$ cat src/rtl/fullrate.sv
// rtl/fullrate.sv - repacks one-sample-every-other-cycle input into a back-to-back burst in the next frame
// Optional counter discontinuity checker: define FULLRATE_CNT_CHECK_EN.
module fullrate #(
  parameter int DBW = 3,
  parameter int CBW = 3
) (
  input  logic           clk,
  input  logic           rst_n,
  input  logic [CBW-1:0] cnt,
  input  logic [DBW-1:0] din,
  output logic [DBW-1:0] dout,
  output logic           dvalid,
  output logic           err
);

  localparam int M = 2 ** (CBW - 1);
  localparam logic [CBW-1:0] CNT_ONE  = CBW'(1);
  localparam logic [CBW-1:0] CNT_LAST = '1;

  logic [DBW-1:0] mem [M];
  logic           started;
  logic           primed;
  logic           restart;
  logic           wr_en;
  logic           rd_en;
  logic [CBW-2:0] wr_addr;
  logic [CBW-2:0] rd_addr;

  assign wr_en   = cnt[0];
  assign wr_addr = cnt[CBW-1:1];
  assign rd_addr = cnt[CBW-2:0];
  assign rd_en   = !cnt[CBW-1] && primed;

  // Slot k is read at cnt=k, before the next frame rewrites it at cnt=2k+1.
  always_ff @(posedge clk) begin
    if (wr_en) mem[wr_addr] <= din;
  end

`ifdef FULLRATE_CNT_CHECK_EN
  logic [CBW-1:0] prev_cnt;
  logic [CBW-1:0] exp_cnt;
  logic           armed;

  assign exp_cnt = prev_cnt + CNT_ONE;
  assign restart = armed && (cnt != exp_cnt);

  always_ff @(posedge clk or negedge rst_n) begin
    if (!rst_n) begin
      prev_cnt <= '0;
      armed    <= 1'b0;
      err      <= 1'b0;
    end else begin
      prev_cnt <= cnt;
      armed    <= 1'b1;
      err      <= restart;
    end
  end
`else
  assign restart = 1'b0;
  assign err     = 1'b0;
`endif

  always_ff @(posedge clk or negedge rst_n) begin
    if (!rst_n) begin
      started <= 1'b0;
      primed  <= 1'b0;
      dout    <= '0;
      dvalid  <= 1'b0;
    end else begin
      dvalid <= rd_en;
      if (rd_en) dout <= mem[rd_addr];
      // A discontinuity discards the partially collected frame.
      if (restart) begin
        started <= 1'b0;
        primed  <= 1'b0;
      end else if (wr_en) begin
        if (cnt == CNT_ONE) started <= 1'b1;
        if (cnt == CNT_LAST && started) primed <= 1'b1;
      end
    end
  end

endmodule

$ cat config.mk
export PLATFORM = asap7
export DESIGN_NAME = fullrate
export DESIGN_NICKNAME = d
export VERILOG_FILES = /design/src/rtl/fullrate.sv
export SDC_FILE = /design/constraint.sdc
export NUM_CORES = 1
export LEC_CHECK = 0
export BUFFER_PORTS_ARGS = -buffer_cell BUFx2_ASAP7_75t_R
export CAP_MARGIN = 20
export CORE_MARGIN = 1
export CORE_UTILIZATION = 45
export CORNER = WC
export CTS_CLUSTER_SIZE = 12
export DETAILED_ROUTE_END_ITERATION = 10
export GPL_TIMING_DRIVEN = 0
export MAX_ROUTING_LAYER = M5
export PLACE_DENSITY_LB_ADDON = 0.15
export SETUP_SLACK_MARGIN = 5.0
export SLEW_MARGIN = 15
export SYNTH_ARGS = -nofsm -noshare
export SYNTH_HDL_FRONTEND = slang
export SYNTH_SLANG_ARGS = --single-unit
export TNS_END_PERCENT = 30
$ cat constraint.sdc
# times in ps, capacitances in fF
create_clock -name clk -period 240 [get_ports clk]
set_input_delay 48 -clock clk [delete_from_list [all_inputs] [get_ports clk]]
set_output_delay 48 -clock clk [all_outputs]
set_load 10 [all_outputs]
==> flow_summary.ini <==
[routing]
drc = 0
drt.antenna.violating_nets = 0
first_pass_iters = 3
drt_iter0_drc = 15
vias = 810
finalWirelength_microns = 200
post_drt_wl_per_cell_microns = 1.290
vias_per_cell = 5.226

[synth]
synth_xor_area_share_pct = 0
synth_compound_area_share_pct = 19.18
ys_ff_latch = 18
synth_comb_area_leader = simple AND/OR/NAND/NOR gates
synthesis.instances = 93
syn_area_per_cell_sq_um = 0.1373
synth_fa_ha_area_share_pct = 0
ys_seq_area_share_pct = 45.21
yosys_warnings = 1
yosys.area_share.simple_pct = 22.72
synth_area_leaders = DFFHQNx1 27%, DFFASRHQNx1 18%, OA21x2 9.6%
synth.top_cell.area_share_pct = 27.40
syn_area_sq_um = 12.77
synth.distinct_cells = 28
yosys.area.top_type = DFFHQNx1

[timing]
rsz0062_at_grt = yes
final_max_slew_viol_count = 0
finalCriticalPeriod_ps = 279.7
fin_crit_sh_pct = 116.6
setup_viol = 7
max_freq_mhz = 3575
holdWs_ps = 10.78
relSlewSlack_pct = 75.90
timing_hold_violations_final = 0
skew_ps = 2.569
layout_setup_ws_ps = -39.74
max_slew.worst_pin.slew_ps = 77.12

[cells_and_area]
antenna_cells = 0
final_util_pct = 58.27
layout_commonest_cell = BUFx2
drive_above_1_share_pct = 46.15
synthToLayoutAreaGrowth_pct = 23.86
nets = 126
final_cell_mix = 16 x BUFx2, 13 x INVx1, 12 x OA21x2, 12 x DFFHQNx1
layout.cells.non_filler = 155

[place]
pre_cts_slack_ps = -15.82
port_buffers = 9
gp_congestion = 0.4889
dpl.hpwl_microns = 154.8
dp_cells = 145

[clocking]
cts_tree = built
clock-sinks = 18
insertion_delay_ps = 64
clockRootBuffer = BUFx2
ctsLongestPathBuffers = 2
cts_htree_levels = 1
clk_pin_slew_ps = 50
numCtsBuffers = 3

[floorplanning]
io-pin-count = 13
die-area_sq_um = 53.68
core_sq_um = 27.15
initial_core_util_pct = 47.05
rows = 19
die_h_microns = 7.327
dieWidth_microns = 7.327

[min_path]
worst_hold_path_type = in2async

[global_routing]
grt_pass1_vias = 804
grt_max_degree = 11
grt_pass1_wl_microns = 335
grt_usage_pct = 6.495
grt-ovfl-total = 0

[pwr]
peakVddDrop_uv = 4761
p_leak_uw = 0.1617
p_per_area_mw_per_mm2 = 11180

[job]
cap_violations = 0

[setup_path]
worst_ep_required_time_ps = 192
critPathKind = reg2out
endpoint_kind = output port
crit_arrival_ps = 232
critPathMaxFanout = 2
start_kind = register

[outcome]
status = complete, but fails checks
violations = negative setup slack
state kept, by name (all words and copies together), names as in the netlist:
register	count
primed	1
started	1
dout	3
mem	12
dvalid	1
cell type report:
cell class              count  area (sq um)
fillers                   151         11.33
inverters                  18        0.8894
well taps                  38         1.108
clock buffers               4        0.2916
flip-flops and latches     18         5.774
plain buffers               5        0.7144
multi-input cells          50         5.351
tie cells                   7        0.3062
repair buffers             15         1.385
cell families (layout without fill, tap and decap cells):
group | Yosys count | in the layout
compound gates | 22 | 22
simple gates | 28 | 28
flops | 18 | 18
buf+inv | 23 | 42
other cells | 2 | 7
critical path: stages, from the launching register on:
cell         delay [ps]
DFFASRHQNx1         104
INVx2                23
BUFx6f               37
metrics by stage:
stage          setup TNS (ps)  instance area [sq um]  power (uW)
2_1_floorplan          -20.40                  13.03       130.3
3_3_place_gp           -37.60                  14.80       138.2
3_5_place_dp           -47.38                  14.80       138.4
4_1_cts                -183.9                  15.67       176.3
5_1_grt                -231.9                  15.82       182.4
6_report               -177.6                  15.82       176.8
what timing repair did:
item	CTS	global route
endpoints found under the hold margin	6	0
pin swaps	1	0
hold buffers	2	0
endpoints found under the setup margin	7	7
resized for setup	12	0
cloned	0	0
setup buffers	2	2
final timing paths:
path / startpoint / to / slack, ps / cells after the start
worst max-delay path: dout[0] / dout[0] / -40 / 2
worst min-delay path: rst_n / started / 11 / 3
worst max register to register: primed / dout[0] / -15 / 3
worst min register to register: started / primed / 84 / 1
max in group asynchronous: rst_n / dout[0] / 206 / 3
min in group clk: cnt[2] / dvalid / 17 / 2
where the power goes:
group	switching (uW)	internal, uW
clock	20.9	13.2
combinational	27.8	28.6
sequential	5.01	81.1
total	53.7	123
cell usage after synthesis:
| cell | n |
|---|---|
| INVx1 | 16 |
| DFFHQNx1 | 12 |
| OA21x2 | 12 |
| DFFASRHQNx1 | 6 |
| NAND2x1 | 6 |
| OR3x1 | 5 |
| AO21x2 | 4 |
| AND4x1 | 3 |
| NOR2x1 | 3 |
| OA222x2 | 3 |
| OR4x1 | 3 |
| AO21x1 | 2 |
| BUFx6f | 2 |
| NAND2x2 | 2 |
| AND2x2 | 1 |
| AND3x1 | 1 |
| AND3x4 | 1 |
| BUFx12f | 1 |
| BUFx2 | 1 |
| BUFx3 | 1 |
| INVx2 | 1 |
| INVx4 | 1 |
| NAND3x1 | 1 |
| NOR2x2 | 1 |
| OAI21x1 | 1 |
| OR2x2 | 1 |
| TIEHIx1 | 1 |
| TIELOx1 | 1 |
per-layer routing:
metal	vias to the layer above	GRT usage, %	routed length [microns]	share of wire, %
M7	-	-	0	0
M6	0	-	0	0
M5	0	1.893	9	4.5
M4	12	1.852	11	5.5
M3	26	10.23	95	48
M2	427	10.37	84	42
M1	345	-	-	-
Power figures use the tool's default switching activity.
